`config.mk`:
```
export PLATFORM = asap7
export DESIGN_NAME = mem_arbiter
export DESIGN_NICKNAME = d
export VERILOG_FILES = /design/src/rtl/mem_arbiter.sv
export SDC_FILE = /design/constraint.sdc
export NUM_CORES = 1
export LEC_CHECK = 0
export BUFFER_PORTS_ARGS = -buffer_cell BUFx4_ASAP7_75t_R
export CAP_MARGIN = 20
export CORE_MARGIN = 1
export CORE_UTILIZATION = 29
export CORNER = BC
export DETAILED_ROUTE_END_ITERATION = 8
export PLACE_DENSITY = 0.51
export SYNTH_ARGS = -nofsm -noshare
export SYNTH_HDL_FRONTEND = slang
export SYNTH_SLANG_ARGS = --single-unit
```
`constraint.sdc`:
```
# times in ps, capacitances in fF
create_clock -name clk -period 280 [get_ports clk]
set_clock_uncertainty 20 [all_clocks]
set_input_delay 84 -clock clk [delete_from_list [all_inputs] [get_ports clk]]
set_output_delay 84 -clock clk [all_outputs]
set_load 1 [all_outputs]
```
`src/rtl/mem_arbiter.sv`:
```
// Memory port arbiter between instruction fetch and load/store.
// Registers the winner onto the memory port and aborts on a stuck ack.
module mem_arbiter #(
   parameter int ADDR_W  = 32,
   parameter int DATA_W  = 32,
   parameter int TIMEOUT = 255
) (
   input  logic                clk,
   input  logic                reset,
   input  logic                if_req,
   input  logic [ADDR_W-1:0]   if_addr,
   output logic [DATA_W-1:0]   if_rdata,
   output logic                if_done,
   output logic                if_err,
   input  logic                d_req,
   input  logic                d_we,
   input  logic [ADDR_W-1:0]   d_addr,
   input  logic [DATA_W-1:0]   d_wdata,
   input  logic [DATA_W/8-1:0] d_be,
   output logic [DATA_W-1:0]   d_rdata,
   output logic                d_done,
   output logic                d_err,
   output logic                mem_req,
   output logic                mem_we,
   output logic [ADDR_W-1:0]   mem_addr,
   output logic [DATA_W-1:0]   mem_wdata,
   output logic [DATA_W/8-1:0] mem_be,
   input  logic                mem_ack,
   input  logic [DATA_W-1:0]   mem_rdata
);

   localparam int CW = $clog2(TIMEOUT + 1);

   typedef enum logic [1:0] {IDLE, ISSUE, RESP} state_t;

   state_t        state, state_n;
   logic [CW-1:0] cnt;
   logic          last_d;
   logic          owner_d;
   logic          grant;
   logic          grant_d;
   logic          acked;
   logic          expired;

   // On a tie the requester not served last wins.
   always_comb begin
      state_n = state;
      grant   = 1'b0;
      grant_d = 1'b0;
      acked   = 1'b0;
      expired = 1'b0;
      case (state)
         IDLE: begin
            if (if_req || d_req) begin
               grant   = 1'b1;
               grant_d = d_req && (!if_req || !last_d);
               state_n = ISSUE;
            end
         end
         ISSUE: begin
            if (mem_ack) begin
               acked   = 1'b1;
               state_n = RESP;
            end else if (cnt == CW'(TIMEOUT - 1)) begin
               expired = 1'b1;
               state_n = RESP;
            end
         end
         RESP:    state_n = IDLE;
         default: state_n = IDLE;
      endcase
   end

   always_ff @(posedge clk) begin
      if (reset) begin
         state <= IDLE;
      end else begin
         state <= state_n;
      end
   end

   always_ff @(posedge clk) begin
      if (reset) begin
         cnt       <= '0;
         last_d    <= 1'b0;
         owner_d   <= 1'b0;
         mem_req   <= 1'b0;
         mem_we    <= 1'b0;
         mem_addr  <= '0;
         mem_wdata <= '0;
         mem_be    <= '0;
         if_rdata  <= '0;
         if_done   <= 1'b0;
         if_err    <= 1'b0;
         d_rdata   <= '0;
         d_done    <= 1'b0;
         d_err     <= 1'b0;
      end else begin
         if_done <= 1'b0;
         if_err  <= 1'b0;
         d_done  <= 1'b0;
         d_err   <= 1'b0;
         if (grant) begin
            owner_d <= grant_d;
            mem_req <= 1'b1;
            cnt     <= '0;
            if (grant_d) begin
               mem_we    <= d_we;
               mem_addr  <= d_addr;
               mem_wdata <= d_wdata;
               mem_be    <= d_be;
            end else begin
               mem_we    <= 1'b0;
               mem_addr  <= if_addr;
               mem_wdata <= '0;
               mem_be    <= '1;
            end
         end
         if (state == ISSUE && !acked && !expired) begin
            cnt <= cnt + CW'(1);
         end
         // Timed-out transactions return zero data.
         if (acked || expired) begin
            mem_req <= 1'b0;
            if (owner_d) begin
               d_done  <= 1'b1;
               d_err   <= expired;
               d_rdata <= acked ? mem_rdata : '0;
            end else begin
               if_done  <= 1'b1;
               if_err   <= expired;
               if_rdata <= acked ? mem_rdata : '0;
            end
         end
         if (state == RESP) begin
            last_d <= owner_d;
         end
      end
   end

endmodule

```
==> results summary, run 1 <==
The run finished with clean final reports. The internal power is about 1.8 mW. Of the post-synthesis cell area, the dominant cell type holds a little under half. Row generation in the floorplan step produced 65 rows. In this run, placement finished with an instance count of 1058. In the layout the commonest cells are 276 x BUFx4_ASAP7_75t_R, 150 x DFFHQNx1_ASAP7_75t_R, 148 x INVx1_ASAP7_75t_R. The number of buffers on the longest clock path came out at 2. The first global-routing pass estimated 3730 um of wire. The most numerous cell type found on the critical path is OR4x1_ASAP7_75t_R. The endpoint arrival time on the critical path is 275 ps. The sum of buffers and inverters on the critical path is 0. The via count of the first global-routing pass came out at just under 7000.

The routed layout has between 7000 and 8000 vias. The area overhead of the layout relative to synthesis came out at 40.1%. The static power due to leakage is between 80 and 90 nW.

The worst setup path is launched from a register. The count of state elements after synthesis is 150. The post-CTS setup repair buffer count came out at 0. Sequential cells burn 37.4% of the power. The final number of max-transition violations came out at 0. The sequential cell area fraction in the yosys report came out at roughly 47%. The final cell area excluding filler cells is approximately 130 um2. Setup repair after global routing left no endpoint under its margin. By area the synthesized netlist is led by DFFHQNx1_ASAP7_75t_R 47%, AO32x2_ASAP7_75t_R 8.5%, OA21x2_ASAP7_75t_R 8.2%, INVx1_ASAP7_75t_R 7.1%, AO22x1_ASAP7_75t_R 4.7%. The residual antenna-violating net count after detailed routing is 0. The cts-stage hold buffer count came out at 0. The quantity of gates resized following cts came out at 0. The clock buffer count from CTS is 17. The core region is just over 300 um2. The number of clock sinks seen by CTS is 150. The share of the cycle needed by the critical path after routing came out at between 80% and 90%. Setup violations remaining at the end of the flow were counted as 0. The count of input and output buffers is about 280. The horizontal extent of the die is about 20 um.

In the routed design, unresolved DRC markers number 0. The total power density per cell area came out at ~19000 nW/um2. The cell family with the largest share of critical-path delay is compound AO/OA/AOI/OAI gates. The netlist area before placement came out at between 90 and 100 um2. The number of endpoints with negative hold slack in the final report was 0. Synthesis produced between 600 and 700 cells. The clock network is responsible for between 40% and 50% of the overall power. The total congestion overflow is 0. The tool flagged a number of max-cap violations equal to 0. The weighted congestion reported at the end of routability-driven placement is 0.554. The finished layout holds between 1000 and 1500 standard cells, fillers aside.

The final core utilization is approximately two fifths. The normalized max-slew margin came out at between 70% and 80%. STA classifies the critical path endpoint as a register. The beginning of the worst register-to-register path is cnt[2]$_SDFFE_PP0P_. The worst-path maximum fanout is 32.

The detailed placement HPWL came out at approximately 1900 um. The biggest cell delay along the critical path is 49 ps. The combinational fraction of design power is 17.2%. In the routed layout, each cell is associated on average with a via count of 6.57. Entering global routing, the biggest net connects 65 pins. The setup TNS came out at 0 ps. TritonCTS built the clock tree. The number of nets produced by synthesis is 833. The critical path is of the reg -> reg type. For this run, the number of Yosys warnings is 1. The most critical setup path has its startpoint at cnt[2]$_SDFFE_PP0P_. The clock latency on the worst-skew pair came out at 63 ps. The total wire length after detailed routing came out at 2550 um. The post-route netlist has between 50% and 60% of its cells at a drive strength greater than 1. The largest total area in the synthesized netlist belongs to DFFHQNx1_ASAP7_75t_R. IR analysis of the VDD net gives a maximum drop of between 5000 and 6000 uV. Leaving out fill and tap cells, the most frequent cell in the layout is BUFx4_ASAP7_75t_R. The worst register-to-register path has a setup slack of 44 ps. The maximum achievable frequency came out at ~4200 MHz. The slowest cell on the critical path is DFFHQNx1_ASAP7_75t_R. The layout filler cell count is approximately 1600. The worst hold slack across all endpoints came out at between 15 and 20 ps. Global routing consumed, over all layers together, just under 8% of the routing resources. The total inserted antenna cells is 0.

The H-tree generated during clock tree synthesis spans 4 levels. The placed instances occupy a cell area of 121 um2. The die span in y came out at between 15 and 20 um. The first detailed-routing pass took 4 iterations. For this block, the initial DRC count from the detailed router was 130.

The switching part of the total is between 20% and 30%. The synthesized netlist contains 29 unique library cells. ~280 I/O pins were placed. The launch instance of the worst min-delay path is mem_rdata[16]. The minimum clock period after layout came out at about 240 ps.

The worst min-delay path category is in -> reg. CTS placed an instance of BUFx4_ASAP7_75t_R at the clock tree root. The transition time at the pin with the least slew margin came out at between 80 and 90 ps. For this run, the leading register cell type out of synthesis is DFFHQNx1_ASAP7_75t_R. The per-cell routed wire length came out at around 2.3 um.

The initial core utilization came out at 29.6%. After clock tree synthesis, the clock-pin slew on the worst setup and hold paths is approximately 14 ps. The final layout net count came out at approximately 1100. The switching power is ~550 uW. For this run, asynchronously set or reset flops after synthesis account for 0%. The mean post-synth cell area came out at roughly 0.13 um2. The required time of the worst setup path came out at about 320 ps. Traced cell by cell, the critical path runs through OR4x1, OR4x1, AO211x2, AO32x2. The area of the die came out at 393 um2.
-- worst register-to-register path, stage by stage, from the launching register on --
cell and delay [ps]:
DFFHQNx1_ASAP7_75t_R 49, OR4x1_ASAP7_75t_R 36, OR4x1_ASAP7_75t_R 34, AO211x2_ASAP7_75t_R 42, AO32x2_ASAP7_75t_R 52
-- final timing paths --
path / end / cells after the start
hold / removal: d_rdata[16]$_SDFFE_PP0P_ / 2
hold reg to reg: mem_req$_SDFFE_PP0P_ / 1
setup / recovery: d_rdata[22]$_SDFFE_PP0P_ / 4
setup reg to reg: d_rdata[22]$_SDFFE_PP0P_ / 4
-- cell type report --
cell class,instances,area [um2],area share [%]
clock buffers,26,6.74,5.21
well taps,130,3.79,2.93
inverters,149,6.53,5.06
multi-input cells,336,37.0,28.7
flip-flops and latches,150,43.7,33.9
repair buffers,293,30.0,23.2
clock inverters,6,1.37,1.06
-- through the flow --
stage               setup WS, ps  total power [mW]
floorplan                   55.2              1.16
global placement            28.8              1.34
detailed placement          28.2              1.34
CTS                         43.6              2.42
global route                37.4              2.46
finish                      44.4              2.40
-- cells by family (layout without fill, tap and decap cells) --
family,count (synthesis),after routing,share of synthesized area [%]
buffers and inverters,209,474,12.4
AOI/OAI and AO/OA,254,254,32.0
and+or+nand+nor,81,81,7.97
xor gates and xnor gates,1,1,0.174
DFF,150,150,47.4
-- layer usage --
layer	routed length (um)	part of all wire, %	GRT usage [%]
M7	0	0	0
M6	0	0	0
M5	131	5.1	2.95
M4	382	15	5.86
M3	999	39	12.7
M2	1040	41	16.8
-- synthesized netlist by cell type, drive strengths merged, types with 9 or more instances --
| cell | n |
|---|---|
| AND2 | 41 |
| AND3 | 9 |
| AO21 | 33 |
| AO22 | 33 |
| AO32 | 65 |
| BUF | 60 |
| DFFHQN | 150 |
| INV | 149 |
| NOR2 | 10 |
| OA21 | 74 |
| OA211 | 34 |
-- state kept, by name, summed over array words and instances, names as in the netlist, 2 cells and up --
name	count
mem_be	4
mem_wdata	32
d_rdata	32
mem_addr	32
if_rdata	32
state	2
cnt	8
-- power by group through the flow --
stage	Combinational [mW]	Clock [mW]	Sequential (mW)
4_1_cts	0.416	1.11	0.896
3_5_place_dp	0.415	0	0.921
2_1_floorplan	0.242	0	0.919
6_report	0.411	1.09	0.896
5_1_grt	0.431	1.13	0.897
3_3_place_gp	0.415	0	0.921
No activity file was read; power rests on OpenSTA's default activity.
==> inputs of run 2 (changes only) <==
- clock period: 280 -> 235 ps (I/O delays scaled with it)
==> run 2 against run 1 <==
Net effect:
- design area grew 0.35%
- cell count is 1.6% higher
- largest cell class unchanged
- clock power down 7%
- count of clock-buffer cells in the layout is 5 lower
- routed wire length increased by 1.4%
- register-to-register slack got worse by 29 ps
- critical path depth down 2
- sequential power increased by 19%
- sequential share of layout area decreased by 0.12 points
==> results summary, run 2 (synthesis results as in run 1) <==
The final core utilization came out at 41.6% (+0.14 points). The clock-pin slew reported for the worst setup and hold paths after clock tree synthesis is 13 ps (-2 ps). The residual antenna-violating net count after detailed routing came out at 0 (unchanged). The library cells used most frequently in the layout, excluding fill and tap cells, are 276 x BUFx4_ASAP7_75t_R, 150 x DFFHQNx1_ASAP7_75t_R, 148 x INVx1_ASAP7_75t_R. The largest individual stage delay along the critical path comes from the cell DFFHQNx1_ASAP7_75t_R.

The post-CTS setup repair buffer count is 0 (unchanged). The static power due to leakage came to 85.1 nW (+1.6%). The final number of max-transition violations was 0 (unchanged). The required time of the worst setup path is 145 ps (-175 ps). The tightest min-delay check is of the in -> reg type. The startpoint type of the worst setup path is a register. The number of buffers on the longest clock path came out at 2 (unchanged). The cell sitting at the root of the clock tree is a BUFx4_ASAP7_75t_R. The total power density per cell area came out at 19900 nW/um2 (+7.4%). The endpoint arrival time on the critical path came to 130 ps (-145 ps). The overall power after layout was 2.58 mW (+7.8%). The final setup violation count is 0 (unchanged).

The minimum clock period after layout came out at between 200 and 250 ps. The initial core utilization was 29.6% (unchanged). The share of the cycle needed by the critical path after routing came out at between 90% and 100%. The horizontal extent of the die came out at 19.8 um (unchanged).

The normalized max-slew margin is 72.6% (+0.63 points). The cts-stage hold buffer count came out at 0 (unchanged). The placed instance count came out at 1076 (+1.7%). The worst-path maximum fanout is 2 (-94%). The pre-CTS worst setup slack came out at 7.40 ps (-20.8 ps). The share of layout cells above drive strength 1 came to 57.2% (+0.76 points). The proportion of power drawn by the clock network is 39.1% (-6.4 points). The clock latency on the worst-skew pair came to 62 ps (about the same). The library cell used most frequently in the layout, excluding fill and tap cells, is BUFx4_ASAP7_75t_R. The biggest cell delay along the critical path is 41 ps (-9 ps).

The final instance count without filler cells is 1107 (+1.6%). The number of endpoints with negative hold slack in the final report was 0 (unchanged). The number of design-rule violations left by the first detailed-router iteration came out at 183 (+41%). The transition time at the pin with the least slew margin came to 87.7 ps (-2.01 ps).

The overall via count from detail_route came out at 7235 (+1.1%). The maximum number of pins on one net before global-route repair is 83 (+28%). The worst voltage drop across the vdd grid is 5470 uV (+2.2%). The area overhead of the layout relative to synthesis is 40.6%. The count of input and output buffers is 275 (unchanged).

The run finished with clean final reports. The total inserted antenna cells came out at 0 (unchanged). The proportion of power drawn by flip-flops and latches was 41.3% (+3.9 points).

The die span in y came out at 19.8 um (unchanged). The number of clock sinks seen by CTS came out at 150 (unchanged). Setup repair after global routing left no endpoint under its margin. The area of the die is 393 um2 (unchanged). The setup TNS came out at 0 ps (unchanged). The switching part of the total is 24.9% (+1.8 points). The final layout net count came to 1103 (+1.7%). STA classifies the critical path endpoint as an output pin. The total congestion overflow is 0 (unchanged). The global-route wire length before repair came out at 3840 um (+3.0%). The reported max-cap violation count is 0 (unchanged). The quantity of gates resized following cts is 0 (unchanged). The per-cell routed wire length came to 2.33 um (-0.18%). The switching power is 643 uW (+16%). The internal power came out at 1.94 mW (+5.2%). The overall track demand over capacity in global routing came out at 7.91% (+0.22 points). The detailed placement HPWL is 1910 um (+2.2%). Traced cell by cell, the critical path runs through INVx1, BUFx4. The number of top-level pins is 276 (unchanged). The cell row count came to 65 (unchanged). The placeable core region was 312 um2 (unchanged). The total wire length after detailed routing is 2580 um (+1.4%). The weighted congestion reported at the end of routability-driven placement came out at 0.553 (-0.13%). The combinational fraction of design power is 19.6% (+2.4 points). The type of the setup path with the least slack is reg -> out. The final worst setup slack is 14.9 ps (-29.5 ps). TritonCTS built the clock tree. The detail-routed via count per cell came to 6.54 (-0.45%).

The total DRC errors in the routed layout came out at 0 (unchanged). Based on the critical path, the design can be clocked at up to approximately 4500 MHz. The number of iterations in the first detailed-routing pass is 3 (-1). The via count of the first global-routing pass is 6819 (+1.4%). The number of H-tree branching levels is 4 (unchanged). The clock buffer count from CTS came out at 17 (unchanged).
run 2: final timing paths:
path	end	start	depth (start not counted)	slack, ps
min reg2reg	mem_req$_SDFFE_PP0P_	mem_req$_SDFFE_PP0P_	1	21
min	if_rdata[0]$_SDFFE_PP0P_	mem_rdata[0]	2	6
max reg2reg	cnt[4]$_SDFFE_PP0P_	cnt[0]$_SDFFE_PP0P_	5	15
max	mem_req	mem_req$_SDFFE_PP0P_	2	15
run 2: per-layer routing:
layer | global-route usage [%] | wire [um]
M2 | 17.3 | 1040
M3 | 12.7 | 991
M4 | 6.18 | 391
M5 | 3.35 | 156
M6 | 0 | 0
M7 | 0 | 0
run 2: area by class of cell:
| class | count | area, um2 |
|---|---|---|
| fill | 1566 | 182 |
| sequential | 150 | 43.7 |
| multi-input combinational | 336 | 37.0 |
| timing repair buffer | 311 | 32.6 |
| inverter | 149 | 6.53 |
| clock buffer | 21 | 4.59 |
| tap | 130 | 3.79 |
| clock inverter | 10 | 1.40 |
run 2: through the flow:
stage / hold WS (ps) / cell area (um2)
global route: 1.28 / 130
floorplan: 19.2 / 92.2
detailed placement: 20.3 / 124
finish: 5.79 / 130
CTS: 1.48 / 130
global placement: 20.4 / 124
run 2: power by group through the flow:
stage / combinational (mW) / clock [mW] / sequential [mW]
after floorplan: 0.289 / 0 / 1.09
after global placement: 0.511 / 0 / 1.10
after detailed placement: 0.510 / 0 / 1.10
after CTS: 0.511 / 1.03 / 1.07
after global routing: 0.531 / 1.06 / 1.07
final: 0.506 / 1.01 / 1.07
run 2: critical path, delay by kind of cell (launching register included):
kind	cells	cell delay (ps)
buf+inv	2	26
flops	1	41
==> inputs of run 3 (changes only) <==
- CORE_ASPECT_RATIO: default -> 1.1
- RECOVER_POWER: default -> 25
==> run 3 against run 2 <==
Net effect:
- global-route usage is 0.19 points higher
- register-to-register slack hardly changed
- worst hold slack worse by 1.1 ps
- routed wire length is 2.9% higher
- setup slack better by 0.54 ps
- combinational power is 1% lower
- critical path depth stayed put
==> results summary, run 3 (synthesis results as in run 1) <==
The cell row count is 68 (+4.6%). The overall track demand over capacity in global routing was 8.10% (+0.19 points). The worst setup path is launched from a register.

The worst voltage drop across the vdd grid came out at 5160 uV (-5.6%). The biggest cell delay along the critical path came out at 41 ps (about the same). The critical path goes through INVx1, BUFx4.

The total wire length after detailed routing is 2660 um (+2.9%). The placeable core region came to 311 um2 (-0.15%). The endpoint arrival time on the critical path is 129 ps (about the same). The maximum number of pins on one net before global-route repair came to 50 (-40%). The final number of max-transition violations was 0 (unchanged).

The number of buffers on the longest clock path is 2 (unchanged). The transition time at the pin with the least slew margin is 83.8 ps (-3.89 ps). The residual antenna-violating net count after detailed routing came out at 0 (unchanged). The detailed placement HPWL is 1950 um (+1.9%). The global-route wire length before repair is 3990 um (+3.9%). The area overhead of the layout relative to synthesis came out at 40.1%. The element type at the critical path end is an output pin. The most common library cell in the layout ignoring fill and taps is BUFx4_ASAP7_75t_R. The required time of the worst setup path came out at 145 ps (about the same). The weighted congestion reported at the end of routability-driven placement came to 0.553 (about the same). The post-CTS setup repair buffer count was 0 (unchanged). The count of input and output buffers came out at 275 (unchanged). The number of endpoints with negative hold slack in the final report came out at 0 (unchanged). The final layout net count is 1105 (+0.18%).

The startpoint identified for the worst register-to-register timing path is state[1]$_SDFFE_PP0P_. The total power density per cell area is 20100 nW/um2 (+0.64%). The setup TNS is 0 ps (unchanged). The run finished with clean final reports.

The final worst setup slack came out at 15.5 ps (+0.545 ps). In the layout the commonest cells are 276 x BUFx4_ASAP7_75t_R, 150 x DFFHQNx1_ASAP7_75t_R, 148 x INVx1_ASAP7_75t_R. The quantity of gates resized following cts was 0 (unchanged). The share of the cycle needed by the critical path after routing is 93.4% (-0.23 points).

The via count of the first global-routing pass is 7003 (+2.7%). The number of H-tree branching levels came out at 4 (unchanged). The reported max-cap violation count came out at 0 (unchanged). The initial core utilization came out at 29.6% (+0.046 points). The horizontal extent of the die is 19.0 um (-4.2%). The minimum clock period after layout came out at 220 ps (-0.545 ps).

The share of layout cells above drive strength 1 came out at 57.3% (+0.13 points). The overall power after layout came out at 2.59 mW (+0.27%). The total congestion overflow came out at 0 (unchanged). The clock-pin slew reported for the worst setup and hold paths after clock tree synthesis is 14 ps (about the same). The normalized max-slew margin came to 73.8% (+1.2 points). TritonCTS built the clock tree. The clock buffer count from CTS is 17 (unchanged). In this run the clock root is driven by a BUFx4_ASAP7_75t_R. The number of top-level pins is 276 (unchanged). The worst-path maximum fanout was 2 (unchanged). The placed instance count is 1084 (+0.74%). The cts-stage hold buffer count came out at 0 (unchanged). The total DRC errors in the routed layout came out at 0 (unchanged). The largest individual stage delay along the critical path comes from the cell DFFHQNx1_ASAP7_75t_R. The launch instance of the worst min-delay path is mem_rdata[17].

The static power due to leakage is 84.1 nW (-1.2%). The overall via count from detail_route was 7445 (+2.9%). The pre-CTS worst setup slack is 5.73 ps (-1.67 ps). The area of the die is 393 um2 (about the same). The die span in y is 20.7 um (+4.4%).

Setup repair after global routing left no endpoint under its margin. The total inserted antenna cells is 0 (unchanged). The final setup violation count is 0 (unchanged).

The maximum achievable frequency came to 4550 MHz (+0.25%). The per-cell routed wire length came out at 2.38 um (+2.0%). The critical path starts at mem_req$_SDFFE_PP0P_. The worst setup path is of the reg -> out kind.

The clock latency on the worst-skew pair was 63 ps (about the same). The number of iterations in the first detailed-routing pass was 4 (+1). The number of clock sinks seen by CTS came to 150 (unchanged). The detail-routed via count per cell came out at 6.67 (+2.1%).

The worst min-delay path category is in -> reg. The number of design-rule violations left by the first detailed-router iteration came out at 157 (-14%). The final instance count without filler cells came out at 1116 (+0.81%). The worst hold slack across all endpoints was 4.67 ps (-1.12 ps).
==> run 3: changes by cell type in the layout (fill, tap and decap cells not counted) <==
cell and change:
BUFx12_ASAP7_75t_R +2, INVx5_ASAP7_75t_R +2, INVx3_ASAP7_75t_R -2, BUFx24_ASAP7_75t_R -2
INVx6_ASAP7_75t_R -1, BUFx6f_ASAP7_75t_R -7, BUFx2_ASAP7_75t_R +10, BUFx4f_ASAP7_75t_R +1
==> run 3: layout make-up <==
cell class,instances,area (um2)
multi-input combinational,336,37.0
inverter,149,6.53
sequential,150,43.7
clock inverter,9,1.34
tap,136,3.97
fill,1575,182
timing repair buffer,313,31.8
clock buffer,23,4.74
==> run 3: where the power goes <==
| part | switching (mW) | total [mW] | internal [mW] |
|---|---|---|---|
| Clock | 0.430 | 1.02 | 0.593 |
| Combinational | 0.197 | 0.499 | 0.302 |
| Sequential | 0.0205 | 1.07 | 1.05 |
| Total | 0.648 | 2.59 | 1.94 |
==> run 3: worst paths after layout <==
check,to,slack [ps],cells past startpoint
max,mem_req,15,2
max reg2reg,mem_addr[18]$_SDFFE_PP0P_,16,5
min,d_rdata[17]$_SDFFE_PP0P_,5,2
min reg2reg,mem_req$_SDFFE_PP0P_,21,1
==> run 3: routing by layer <==
| layer | share of wire, % | GRT usage [%] | vias up | wire (um) |
|---|---|---|---|---|
| M2 | 42 | 18.7 | 3899 | 1120 |
| M3 | 40 | 13.3 | 507 | 1050 |
| M6 | 0 | 0 | 0 | 0 |
| M5 | 4.6 | 2.86 | 2 | 121 |
| M4 | 14 | 5.45 | 101 | 370 |
| M1 | - | - | 2936 | - |
| M7 | 0 | 0 | - | 0 |
==> run 3: metrics by stage <==
stage | cell area, um2 | utilization [%]
global route | 129 | 41.5
finish | 129 | 41.5
global placement | 123 | 39.6
CTS | 129 | 41.6
floorplan | 92.2 | -
detailed placement | 123 | 39.6
==> run 3: worst max-delay path, delay by kind of cell (launching register included) <==
| family | cells | cell delay, ps |
|---|---|---|
| flops | 1 | 41 |
| buf+inv | 2 | 26 |
